[config.mk]
export PLATFORM = asap7
export DESIGN_NAME = wb_trace_buffer
export DESIGN_NICKNAME = d
export VERILOG_FILES = /design/src/rtl/trace_pkg.sv /design/src/rtl/trace_fifo_mem.sv /design/src/rtl/wb_trace_buffer.sv
export SDC_FILE = /design/constraint.sdc
export NUM_CORES = 1
export LEC_CHECK = 0
export ABC_CLOCK_PERIOD_IN_PS = 660
export BUFFER_PORTS_ARGS = -buffer_cell BUFx2_ASAP7_75t_R
export CAP_MARGIN = 20
export CORE_MARGIN = 1
export CORE_UTILIZATION = 50
export CORNER = TC
export DETAILED_ROUTE_END_ITERATION = 12
export MAX_ROUTING_LAYER = M5
export PLACE_DENSITY = 0.71
export SLEW_MARGIN = 20
export SYNTH_ARGS = -nofsm -noshare
export SYNTH_HDL_FRONTEND = slang
export SYNTH_SLANG_ARGS = --single-unit
[constraint.sdc]
# times in ps, capacitances in fF
create_clock -name clk -period 660 [get_ports clk]
set_clock_uncertainty 10 [all_clocks]
set_input_delay 132 -clock clk [delete_from_list [all_inputs] [get_ports clk]]
set_output_delay 132 -clock clk [all_outputs]
set_load 2 [all_outputs]
[src/rtl/trace_pkg.sv]
// Shared types for the write-trace buffer.
// Entries are packed as {kind, pc, addr, data}.
package trace_pkg;

  localparam logic EV_GRF = 1'b0;
  localparam logic EV_DM = 1'b1;
  localparam int TRACE_W = 97;

  typedef struct packed {
    logic        kind;
    logic [31:0] pc;
    logic [31:0] addr;
    logic [31:0] data;
  } trace_t;

endpackage

[src/rtl/trace_fifo_mem.sv]
// Trace entry storage: one write port, async read.
// Contents are not reset; validity lives in the pointer logic.
module trace_fifo_mem
  import trace_pkg::*;
#(
  parameter int DEPTH = 16,
  localparam int AW = $clog2(DEPTH)
) (
  input  logic          clk,
  input  logic          we,
  input  logic [AW-1:0] waddr,
  input  trace_t        wdata,
  input  logic [AW-1:0] raddr,
  output trace_t        rdata
);

  trace_t mem [DEPTH];

  always_ff @(posedge clk) begin
    if (we) mem[waddr] <= wdata;
  end

  assign rdata = mem[raddr];

endmodule

[src/rtl/wb_trace_buffer.sv]
// Buffers GRF/DM write events from the core for the checker.
// Overflow drops new events, never overwrites queued ones.
module wb_trace_buffer
  import trace_pkg::*;
#(
  parameter int DEPTH = 16,
  parameter bit DROP_ZERO = 1'b1,
  localparam int AW = $clog2(DEPTH),
  localparam int CW = AW + 1
) (
  input  logic          clk,
  input  logic          reset,
  input  logic          flush,
  input  logic          ev_valid,
  input  logic          ev_kind,
  input  logic [31:0]   ev_pc,
  input  logic [31:0]   ev_addr,
  input  logic [31:0]   ev_data,
  output logic          out_valid,
  input  logic          out_ready,
  output logic          out_kind,
  output logic [31:0]   out_pc,
  output logic [31:0]   out_addr,
  output logic [31:0]   out_data,
  output logic [CW-1:0] count,
  output logic          overflow,
  output logic [15:0]   drop_cnt
);

  localparam logic [CW-1:0] FULL_CNT = CW'(DEPTH);

  logic [AW-1:0] wptr;
  logic [AW-1:0] rptr;
  logic [CW-1:0] cnt;
  trace_t        wentry;
  trace_t        head;
  logic          filtered;
  logic          push_req;
  logic          full;
  logic          pop;
  logic          push;
  logic          drop;

  assign wentry = '{kind: ev_kind, pc: ev_pc,
                    addr: ev_addr, data: ev_data};

  assign filtered = DROP_ZERO && (ev_kind == EV_GRF)
                    && (ev_addr == 32'd0);
  assign push_req = ev_valid && !filtered;
  assign full = (cnt == FULL_CNT);
  assign out_valid = (cnt != '0);
  assign pop = out_valid && out_ready && !flush;
  // A pop frees the slot the same-cycle push lands in.
  assign push = push_req && !flush && (!full || pop);
  assign drop = push_req && !flush && full && !pop;

  trace_fifo_mem #(.DEPTH(DEPTH)) u_mem (
    .clk   (clk),
    .we    (push),
    .waddr (wptr),
    .wdata (wentry),
    .raddr (rptr),
    .rdata (head)
  );

  always_ff @(posedge clk or negedge reset) begin
    if (!reset) begin
      wptr <= '0;
      rptr <= '0;
      cnt  <= '0;
    end else if (flush) begin
      wptr <= '0;
      rptr <= '0;
      cnt  <= '0;
    end else begin
      if (push) wptr <= wptr + AW'(1);
      if (pop) rptr <= rptr + AW'(1);
      if (push && !pop) cnt <= cnt + CW'(1);
      else if (pop && !push) cnt <= cnt - CW'(1);
    end
  end

  always_ff @(posedge clk or negedge reset) begin
    if (!reset) begin
      overflow <= 1'b0;
      drop_cnt <= '0;
    end else if (drop) begin
      overflow <= 1'b1;
      if (drop_cnt != 16'hFFFF) drop_cnt <= drop_cnt + 16'd1;
    end
  end

  // Gate so reset zeroes the fields without resetting storage.
  assign out_kind = out_valid & head.kind;
  assign out_pc   = out_valid ? head.pc : '0;
  assign out_addr = out_valid ? head.addr : '0;
  assign out_data = out_valid ? head.data : '0;
  assign count    = cnt;

endmodule

==> flow_summary.ini, run 1 <==
[status]
run_status = complete, but fails checks
violations = setup timing

[critical_path]
req_time_crit_path_ps = 518
critical_path_peak_fanout = 94
critPathLaunchType = register
worstPathArrival_ps = 534
worst-setup-path-type = register to output pin
worst_setup_path_end_kind = output pin

[clock_tree]
postCtsHoldBufs = 0
clock_path_buffers = 3
tritoncts_num_sinks = 1582
htreeDepth = 3
tritoncts.num_buffers = 87
clockRootBuffer = BUFx16f_ASAP7_75t_R
clk-insertion-delay-late_ps = 104
tritoncts = built
clk_pin_slew_ps = 18

[timing]
finalHoldWorstSlack_ps = 45.1
hold_violations = 0
setup_viol = 17
post-route-min-period_ps = 676
final-max-slew-violation-count = 0
clock.fmax_ghz = 1.48
post-route-worst-setup-slack_ps = -16.1
timing.slew.headroom = 0.200
fin_crit_sh = 1.02
rsz0062_at_grt = true
worst-slew-pin-transition_ps = 256

[floorplan]
die_x_um = 48.3
die-height_um = 48.3
num_rows = 171
die-area_mm2 = 0.00233
initial_core_util = 0.502
num_io_pins = 222
coreArea_mm2 = 0.00214

[placed_design]
buffer_ports.inserted = 221
hpwlAfterDp_mm = 13.9
place.gp.congestion = 0.606
placement.cell_area_mm2 = 0.00107
post-place-cells = 8596

[pwr]
power_mw = 8.81
p_leak_nw = 1170
irDropWorstVdd_mv = 2.84
powerDensity_mw_per_mm2 = 7780

[global_route]
grt_first_pass_wirelength_mm = 35.1
overflow = 0
first_global_vias = 63900
grt_usage = 0.150
grt_max_degree = 125

[detailed_routing]
initialDrtViolationCount = 1487
dr_total_vias = 71500
drt-pass1-iter-count = 4
total_wirelength_mm = 23.4
wl_per_cell_um = 2.66
detail-route-antenna-nets = 0
detail_route.vias_per_cell = 8.14
drcViolationCount = 0

[synth]
synth.distinct_cells = 32
yosysSeqAreaShare = 0.433
synthFlopType = DFFHQNx1_ASAP7_75t_R
postSynth.asyncResetShare = 0.0190
post_synth.cell_area_avg_um2 = 0.127
synthesis_stage_register_bit_count = 1582
synthesis.area_mm2 = 0.00107
total_number_of_yosys_warnings = 1
postSynthCellCount = 8452

[finish]
mostFrequentLayoutCells = DFFHQNx1_ASAP7_75t_R, AO21x1_ASAP7_75t_R, NOR2x1_ASAP7_75t_R
layout_overhead_on_the_synthesized_area_pct = 5.53
finish.net_count = 8391
post_route_cells_drive_above_1_share = 0.312
n_antenna_cell = 0
finished_cell_area_mm2 = 0.00113
fin_cells = 8787
layout_commonest_cell = DFFHQNx1_ASAP7_75t_R

[hold_path]
hold_path.class = input pin to async pin

[job]
max_capacitance_violation_total = 0
-- per-stage QoR --
step	setup WS (ps)	setup TNS, ps	util
after floorplan	128	0	-
final	-16.1	-128	0.530
after global routing	-23.3	-348	0.530
after CTS	-4.45	-10.9	0.526
after detailed placement	31.9	0	0.502
after global placement	34.9	0	0.502
-- cells by family after synthesis --
group           count (synthesis)  synth area share
other cells                     1         0.0000408
compound gates               2937             0.267
flops                        1582             0.433
buf+inv                      1209            0.0752
xor+xnor                       14           0.00209
simple gates                 2707             0.222
fa+ha+maj                       2          0.000381
-- area by class of cell --
cell class                 instances  area [um2]
clock buffer                     132        46.1
clock inverter                    29        3.41
fill                           10300        1000
inverter                         424        18.7
multi-input combinational       5660         530
sequential                      1582         464
tap                              428        12.5
tie                               30        1.31
timing repair buffer             501        56.0
timing repair inverter             1      0.0875
-- flip-flops by register name, indices dropped and copies added (netlist names) --
register   count
count          5
wptr           4
overflow       1
rptr           4
u_mem.mem   1552
drop_cnt      16
-- final timing paths --
kind                                          start                         end  slack [ps]  depth (start not counted)
setup / recovery                rptr[0]$_DFFE_PN0P_                   out_pc[3]         -16                         10
hold / removal                                reset     drop_cnt[3]$_DFFE_PN0P_          45                          1
setup reg to reg               count[2]$_DFFE_PN0P_  u_mem.mem[3][45]$_DFFE_PP_         151                          9
hold reg to reg            drop_cnt[15]$_DFFE_PN0P_    drop_cnt[14]$_DFFE_PN0P_          53                          1
max in group asynchronous                     reset         wptr[3]$_DFFE_PN0P_         555                          1
min in group clk                        ev_addr[21]  u_mem.mem[7][53]$_DFFE_PP_          46                          2
-- power by group --
part           internal [mW]  leakage (nW)  switching [mW]
clock                   1.58          77.3            1.04
sequential              3.34           340           0.220
combinational           1.37           755            1.26
total                   6.29          1170            2.52
-- synthesized netlist by cell type, types with 14 or more instances --
| cell | count | area share |
|---|---|---|
| AO21x2_ASAP7_75t_R | 152 | 0.014 |
| OR2x2_ASAP7_75t_R | 102 | 0.0083 |
| OA21x2_ASAP7_75t_R | 686 | 0.065 |
| OAI21x1_ASAP7_75t_R | 104 | 0.011 |
| BUFx3_ASAP7_75t_R | 123 | 0.010 |
| OA211x2_ASAP7_75t_R | 487 | 0.053 |
| INVx1_ASAP7_75t_R | 424 | 0.017 |
| DFFASRHQNx1_ASAP7_75t_R | 30 | 0.011 |
| XNOR2x2_ASAP7_75t_R | 14 | 0.0021 |
| AND2x2_ASAP7_75t_R | 499 | 0.041 |
| NOR2x1_ASAP7_75t_R | 1171 | 0.096 |
| NAND2x1_ASAP7_75t_R | 684 | 0.056 |
| BUFx2_ASAP7_75t_R | 633 | 0.043 |
| OR3x1_ASAP7_75t_R | 206 | 0.017 |
| AO21x1_ASAP7_75t_R | 1503 | 0.12 |
| BUFx6f_ASAP7_75t_R | 21 | 0.0029 |
| DFFHQNx1_ASAP7_75t_R | 1552 | 0.42 |
-- critical path: stages, from the launching register on --
cell and delay, ps:
DFFASRHQNx1_ASAP7_75t_R 78, BUFx10_ASAP7_75t_R 38, BUFx16f_ASAP7_75t_R 28, AND2x4_ASAP7_75t_R 52, AO21x1_ASAP7_75t_R 22, OR2x2_ASAP7_75t_R 22, OA211x2_ASAP7_75t_R 35, OR3x1_ASAP7_75t_R 33
INVx1_ASAP7_75t_R 12, OA21x2_ASAP7_75t_R 23, BUFx2_ASAP7_75t_R 23
-- timing repair --
item,in CTS,in global routing
setup buffers,7,6
pin swaps,2,29
cloned,4,12
endpoints found under the setup margin,89,48
resized for setup,33,84
-- routing by layer --
layer  wire length (um)  track usage  part of all wire  vias up
M5                  350       0.0149             0.015        0
M7                    0            -                 0        -
M1                    -            -                 -    27600
M2                 9700        0.295              0.42    39900
M3                10900        0.228              0.47     3805
M4                 2440       0.0250              0.10      297
M6                    0            -                 0        0
(Power assumes the default switching activity.)
==> inputs of run 2 (changes only) <==
--- a/config.mk
+++ b/config.mk
@@ -5,7 +5,7 @@
 export SDC_FILE = /design/constraint.sdc
 export NUM_CORES = 1
 export LEC_CHECK = 0
-export ABC_CLOCK_PERIOD_IN_PS = 660
+export ABC_CLOCK_PERIOD_IN_PS = 560
 export BUFFER_PORTS_ARGS = -buffer_cell BUFx2_ASAP7_75t_R
 export CAP_MARGIN = 20
 export CORE_MARGIN = 1
@@ -13,7 +13,7 @@
 export CORNER = TC
 export DETAILED_ROUTE_END_ITERATION = 12
 export MAX_ROUTING_LAYER = M5
-export PLACE_DENSITY = 0.71
+export PLACE_DENSITY = 0.74
 export SLEW_MARGIN = 20
 export SYNTH_ARGS = -nofsm -noshare
 export SYNTH_HDL_FRONTEND = slang
==> constraint.sdc (replaced) <==
# times in ps, capacitances in fF
create_clock -name clk -period 560 [get_ports clk]
set_clock_uncertainty 10 [all_clocks]
set_input_delay 112 -clock clk [delete_from_list [all_inputs] [get_ports clk]]
set_output_delay 112 -clock clk [all_outputs]
set_load 2 [all_outputs]
==> flow_summary.ini, run 2 (synthesis gave the netlist of run 1 again) <==
[finish]
post_route_cells_drive_above_1_share = 0.333
layout_overhead_on_the_synthesized_area_pct = 9.71
finalCoreUtilization = 0.551
largest_register_ff_count = 1552
registers.top_by_ff_count = u_mem.mem
n_antenna_cell = 0
multi_input_comb_area_um2 = 531
layout_commonest_cell = DFFHQNx1_ASAP7_75t_R
filler_cell_count = 10100
register_area_um2 = 464
finish.net_count = 8640
mostFrequentLayoutCells = DFFHQNx1_ASAP7_75t_R, AO21x1_ASAP7_75t_R, NOR2x1_ASAP7_75t_R

[global_route]
grt_usage = 0.155
overflow = 0
first_global_vias = 65100
grt_first_pass_wirelength_mm = 35.9
grt_max_degree = 135

[critical_path]
critical_path_peak_fanout = 68
worstPathArrival_ps = 486
worst_setup_path_end_kind = output pin
end_of_the_critical_path = out_pc[4]
worst-r2r-setup-slack_ps = 127
worst-setup-path-type = register to output pin
regToRegEndpoint = u_mem.mem[7][70]$_DFFE_PP_
critPathLaunchType = register
worstReg2RegStart = count[2]$_DFFE_PN0P_
setup.worst_path.start = rptr[1]$_DFFE_PN0P_
req_time_crit_path_ps = 438
number_of_cell_instances_on_the_worst_register_to_register_path = 10

[floorplan]
die-area_mm2 = 0.00233
num_rows = 171
initial_core_util = 0.502
num_io_pins = 222
coreArea_mm2 = 0.00214
die_x_um = 48.3
die-height_um = 48.3

[status]
run_status = complete, but fails checks
violations = setup timing

[pwr]
powerDensity_mw_per_mm2 = 9310
power_mw = 10.9
irDropWorstVdd_mv = 4.28
p_leak_nw = 1270

[clock_tree]
tritoncts.num_buffers = 86
tritoncts = built
tritoncts_num_sinks = 1582
clk_pin_slew_ps = 16
htreeDepth = 3
clk-insertion-delay-late_ps = 101
clock_path_buffers = 3
clockRootBuffer = BUFx16f_ASAP7_75t_R

[detailed_routing]
drcViolationCount = 0
dr_wl_m4_mm = 2.95
drt-pass1-iter-count = 4
wl_per_cell_um = 2.72
dr_total_vias = 73500
total_wirelength_mm = 24.5
initialDrtViolationCount = 1520
detail-route-antenna-nets = 0
detail_route.vias_per_cell = 8.14
routedLengthm2_mm = 9.70
m3_wirelength_mm = 11.5

[timing]
worst-slew-pin-transition_ps = 240
clock.fmax_ghz = 1.65
fin_crit_sh = 1.09
timing.slew.headroom = 0.251
setup_viol = 97
post-route-worst-setup-slack_ps = -47.8
rsz0062_at_grt = true
post-route-min-period_ps = 608
hold_violations = 0
final-max-slew-violation-count = 0

[placed_design]
place.gp.congestion = 0.618
buffer_ports.inserted = 221
hpwlAfterDp_mm = 14.4

[job]
max_capacitance_violation_total = 0

[hold_path]
hold_path.class = input pin to async pin
==> run 2: worst min-delay path by stage <==
| stage | start | endpoint | slack (ps) | cells after the start |
|---|---|---|---|---|
| after floorplan | drop_cnt[15]$_DFFE_PN0P_ | drop_cnt[14]$_DFFE_PN0P_ | 48 | 1 |
| after global placement | drop_cnt[15]$_DFFE_PN0P_ | drop_cnt[14]$_DFFE_PN0P_ | 51 | 1 |
| after detailed placement | drop_cnt[15]$_DFFE_PN0P_ | drop_cnt[14]$_DFFE_PN0P_ | 52 | 1 |
| after CTS | reset | drop_cnt[14]$_DFFE_PN0P_ | 3 | 1 |
| after global routing | reset | drop_cnt[14]$_DFFE_PN0P_ | 15 | 1 |
| final | reset | drop_cnt[15]$_DFFE_PN0P_ | 20 | 1 |
==> run 2: where the power goes <==
group	internal [mW]	switching [mW]	total (mW)
Sequential	3.93	0.258	4.19
Clock	1.84	1.21	3.05
Combinational	2.05	1.65	3.70
Total	7.83	3.11	10.9
==> run 2: area by class of cell <==
| class | count | area share |
|---|---|---|
| multi-input combinational | 5660 | 0.452 |
| tie | 30 | 0.00112 |
| sequential | 1582 | 0.394 |
| timing repair buffer | 752 | 0.0852 |
| clock buffer | 142 | 0.0394 |
| tap | 428 | 0.0106 |
| inverter | 424 | 0.0160 |
| clock inverter | 16 | 0.00176 |
==> run 2: worst max-delay path, stage by stage (launching register included) <==
cell	delay, ps
DFFASRHQNx1_ASAP7_75t_R	59
BUFx6f_ASAP7_75t_R	26
INVx8_ASAP7_75t_R	20
BUFx12f_ASAP7_75t_R	32
OA211x2_ASAP7_75t_R	76
OR3x1_ASAP7_75t_R	32
OA211x2_ASAP7_75t_R	39
OA21x2_ASAP7_75t_R	28
BUFx3_ASAP7_75t_R	22
==> run 2: timing repair <==
item,in CTS,in global routing
cloned,37,37
resized for setup,225,262
pin swaps,40,111
endpoints found under the setup margin,97,97
hold buffers,0,0
setup buffers,28,41
==> run 2: routing by layer <==
layer | global-route usage | share of wire
M4 | 0.0258 | 0.12
M2 | 0.302 | 0.40
M5 | 0.0144 | 0.014
M3 | 0.236 | 0.47
M7 | - | 0
M6 | - | 0
==> run 2: per-stage QoR <==
step                area, um2  setup WS, ps  setup TNS (ps)  hold slack [ps]  instances
floorplan                1070          48.3               0             48.4       8481
global placement         1090         -26.8           -48.0             50.7       8740
detailed placement       1090         -26.6           -47.3             52.0       8740
CTS                      1160         -48.9           -3645             3.32       8963
global route             1180         -49.3           -3904             15.2       9034
finish                   1180         -47.8           -2687             19.6       9034
==> inputs of run 3 (changes only) <==
--- a/config.mk
+++ b/config.mk
@@ -8,9 +8,11 @@
 export ABC_CLOCK_PERIOD_IN_PS = 560
 export BUFFER_PORTS_ARGS = -buffer_cell BUFx2_ASAP7_75t_R
 export CAP_MARGIN = 20
+export CORE_ASPECT_RATIO = 1.75
 export CORE_MARGIN = 1
 export CORE_UTILIZATION = 50
 export CORNER = TC
+export CTS_CLUSTER_SIZE = 14
 export DETAILED_ROUTE_END_ITERATION = 12
 export MAX_ROUTING_LAYER = M5
 export PLACE_DENSITY = 0.74
==> flow_summary.ini, run 3 (synthesis gave the netlist of run 1 again) <==
[status]
run_status = complete, but fails checks
violations = setup timing

[finish]
finish.net_count = 8667
registers.top_by_ff_count = u_mem.mem
layout_commonest_cell = DFFHQNx1_ASAP7_75t_R
n_antenna_cell = 0
fin_cells = 9140
mostFrequentLayoutCells = DFFHQNx1_ASAP7_75t_R, AO21x1_ASAP7_75t_R, NOR2x1_ASAP7_75t_R
finished_cell_area_mm2 = 0.00118
largest_register_ff_count = 1552
layout_overhead_on_the_synthesized_area_pct = 10.1
post_route_cells_drive_above_1_share = 0.330

[timing]
timing.slew.headroom = 0.123
post-route-worst-setup-slack_ps = -89.9
hold_violations = 0
rsz0062_at_grt = true
fin_crit_sh = 1.16
post-route-min-period_ps = 650
setup_viol = 97
worst-slew-pin-transition_ps = 281
final-max-slew-violation-count = 0
clock.fmax_ghz = 1.54

[hold_path]
hold_path.class = input pin to async pin

[detailed_routing]
drt-pass1-iter-count = 4
total_wirelength_mm = 26.0
wl_per_cell_um = 2.84
detail-route-antenna-nets = 0
m3_wirelength_mm = 13.5
initialDrtViolationCount = 1525
dr_wl_m4_mm = 2.78
detail_route.vias_per_cell = 8.09
routedLengthm2_mm = 9.13
drcViolationCount = 0
dr_total_vias = 74000

[pwr]
p_clk_frac = 0.323
internal_power_mw = 8.30
power.share.sequential = 0.368
fraction_of_power_consumed_by_combinational_cells = 0.310
p_leak_nw = 1270
power_switching_mw = 3.17
irDropWorstVdd_mv = 4.23
power.share.switching = 0.276
power_mw = 11.5
powerDensity_mw_per_mm2 = 9710

[placed_design]
hpwlAfterDp_mm = 15.7
placement.cell_area_mm2 = 0.00109
post-place-cells = 8872
place.gp.congestion = 0.615
buffer_ports.inserted = 221

[critical_path]
slowest_delay_ps = 105
setup.worst_path.start = rptr[2]$_DFFE_PN0P_
crit_path_top_delay_cell = OA211x2_ASAP7_75t_R
timing.critical_path.cells = BUFx6f, INVx3, BUFx6f, OA211x2, OR3x1, INVx1, OA21x2, BUFx2
critPathLaunchType = register
worstReg2RegStart = count[2]$_DFFE_PN0P_
regToRegEndpoint = u_mem.mem[10][55]$_DFFE_PP_
end_of_the_critical_path = out_addr[5]
worst_setup_path_end_kind = output pin
worst-r2r-setup-slack_ps = 97
number_of_cell_instances_on_the_worst_register_to_register_path = 10
critical_path_peak_fanout = 69
worstPathArrival_ps = 528
req_time_crit_path_ps = 438
worst-setup-path-type = register to output pin
critical_path.most_common_cell = BUFx6f_ASAP7_75t_R

[global_route]
first_global_vias = 66600
grt_util_m2 = 0.285
most_crowded_layer_after_global_routing = M2
overflow = 0
grt_first_pass_wirelength_mm = 37.3
global_route.usage.m3 = 0.275
grt_usage = 0.163
grt_max_degree = 142
globalRoutem4Util = 0.0231

[clock_tree]
clock_path_buffers = 4
tritoncts = built
clk_pin_slew_ps = 13
clockRootBuffer = BUFx16f_ASAP7_75t_R
tritoncts_num_sinks = 1582
htreeDepth = 4
clk-insertion-delay-late_ps = 119
tritoncts.num_buffers = 139

[job]
max_capacitance_violation_total = 0

[floorplan]
num_io_pins = 222
die-area_mm2 = 0.00234
num_rows = 226
coreArea_mm2 = 0.00213
initial_core_util = 0.503
die-height_um = 63.3
die_x_um = 37.0
## run 3: worst max-delay path: cells and delay by family, from the launching register on
family / cells / cell delay, ps
and+or+nand+nor: 1 / 33
AOI/OAI and AO/OA: 2 / 133
buffers and inverters: 5 / 94
DFF: 1 / 62
## run 3: area by class of cell
class                   instances  area, um2
multi-input cells            5660        529
repair inverters                2      0.204
tie cells                      30       1.31
clock buffers                 149       60.3
fillers                     10200        951
repair buffers                724       90.2
clock inverters                 3      0.642
flip-flops and latches       1582        464
well taps                     566       16.5
inverters                     424       19.0
## run 3: how the worst min path moves through the flow
stage / cells past startpoint / to / from / slack [ps]
6_report: 2 / drop_cnt[3]$_DFFE_PN0P_ / reset / 22
3_3_place_gp: 1 / drop_cnt[14]$_DFFE_PN0P_ / drop_cnt[15]$_DFFE_PN0P_ / 50
5_1_grt: 2 / u_mem.mem[10][61]$_DFFE_PP_ / ev_addr[29] / 12
3_5_place_dp: 1 / drop_cnt[14]$_DFFE_PN0P_ / drop_cnt[15]$_DFFE_PN0P_ / 53
4_1_cts: 2 / u_mem.mem[10][61]$_DFFE_PP_ / ev_addr[29] / 2
2_1_floorplan: 1 / drop_cnt[14]$_DFFE_PN0P_ / drop_cnt[15]$_DFFE_PN0P_ / 48
## run 3: per-stage QoR
stage / setup TNS (ps) / hold WS, ps / util / setup slack, ps
2_1_floorplan: 0 / 48.4 / - / 48.3
3_3_place_gp: -1136 / 50.5 / 0.513 / -28.9
3_5_place_dp: -2710 / 52.6 / 0.513 / -31.5
4_1_cts: -5522 / 2.34 / 0.546 / -69.6
5_1_grt: -6526 / 11.5 / 0.554 / -93.2
6_report: -5478 / 21.5 / 0.554 / -89.9
## run 3: repair_timing
item | in CTS | in global routing
hold buffers | 4 | 0
setup buffers | 14 | 39
setup endpoints to repair | 97 | 97
endpoints found under the hold margin | 34 | 0
pin swaps | 10 | 22
gates cloned | 17 | 43
resized for setup | 89 | 147
## run 3: power groups by stage
stage	Clock, mW	Sequential (mW)	Combinational, mW
5_1_grt	3.82	4.23	3.69
6_report	3.70	4.21	3.55
4_1_cts	3.71	4.22	3.23
3_3_place_gp	0	4.30	3.04
2_1_floorplan	0	4.27	2.46
3_5_place_dp	0	4.30	3.06
## run 3: metal layers
layer / part of all wire / up-vias
M2: 0.35 / 41200
M6: 0 / 0
M3: 0.52 / 4323
M1: - / 28100
M7: 0 / -
M5: 0.022 / 0
M4: 0.11 / 397
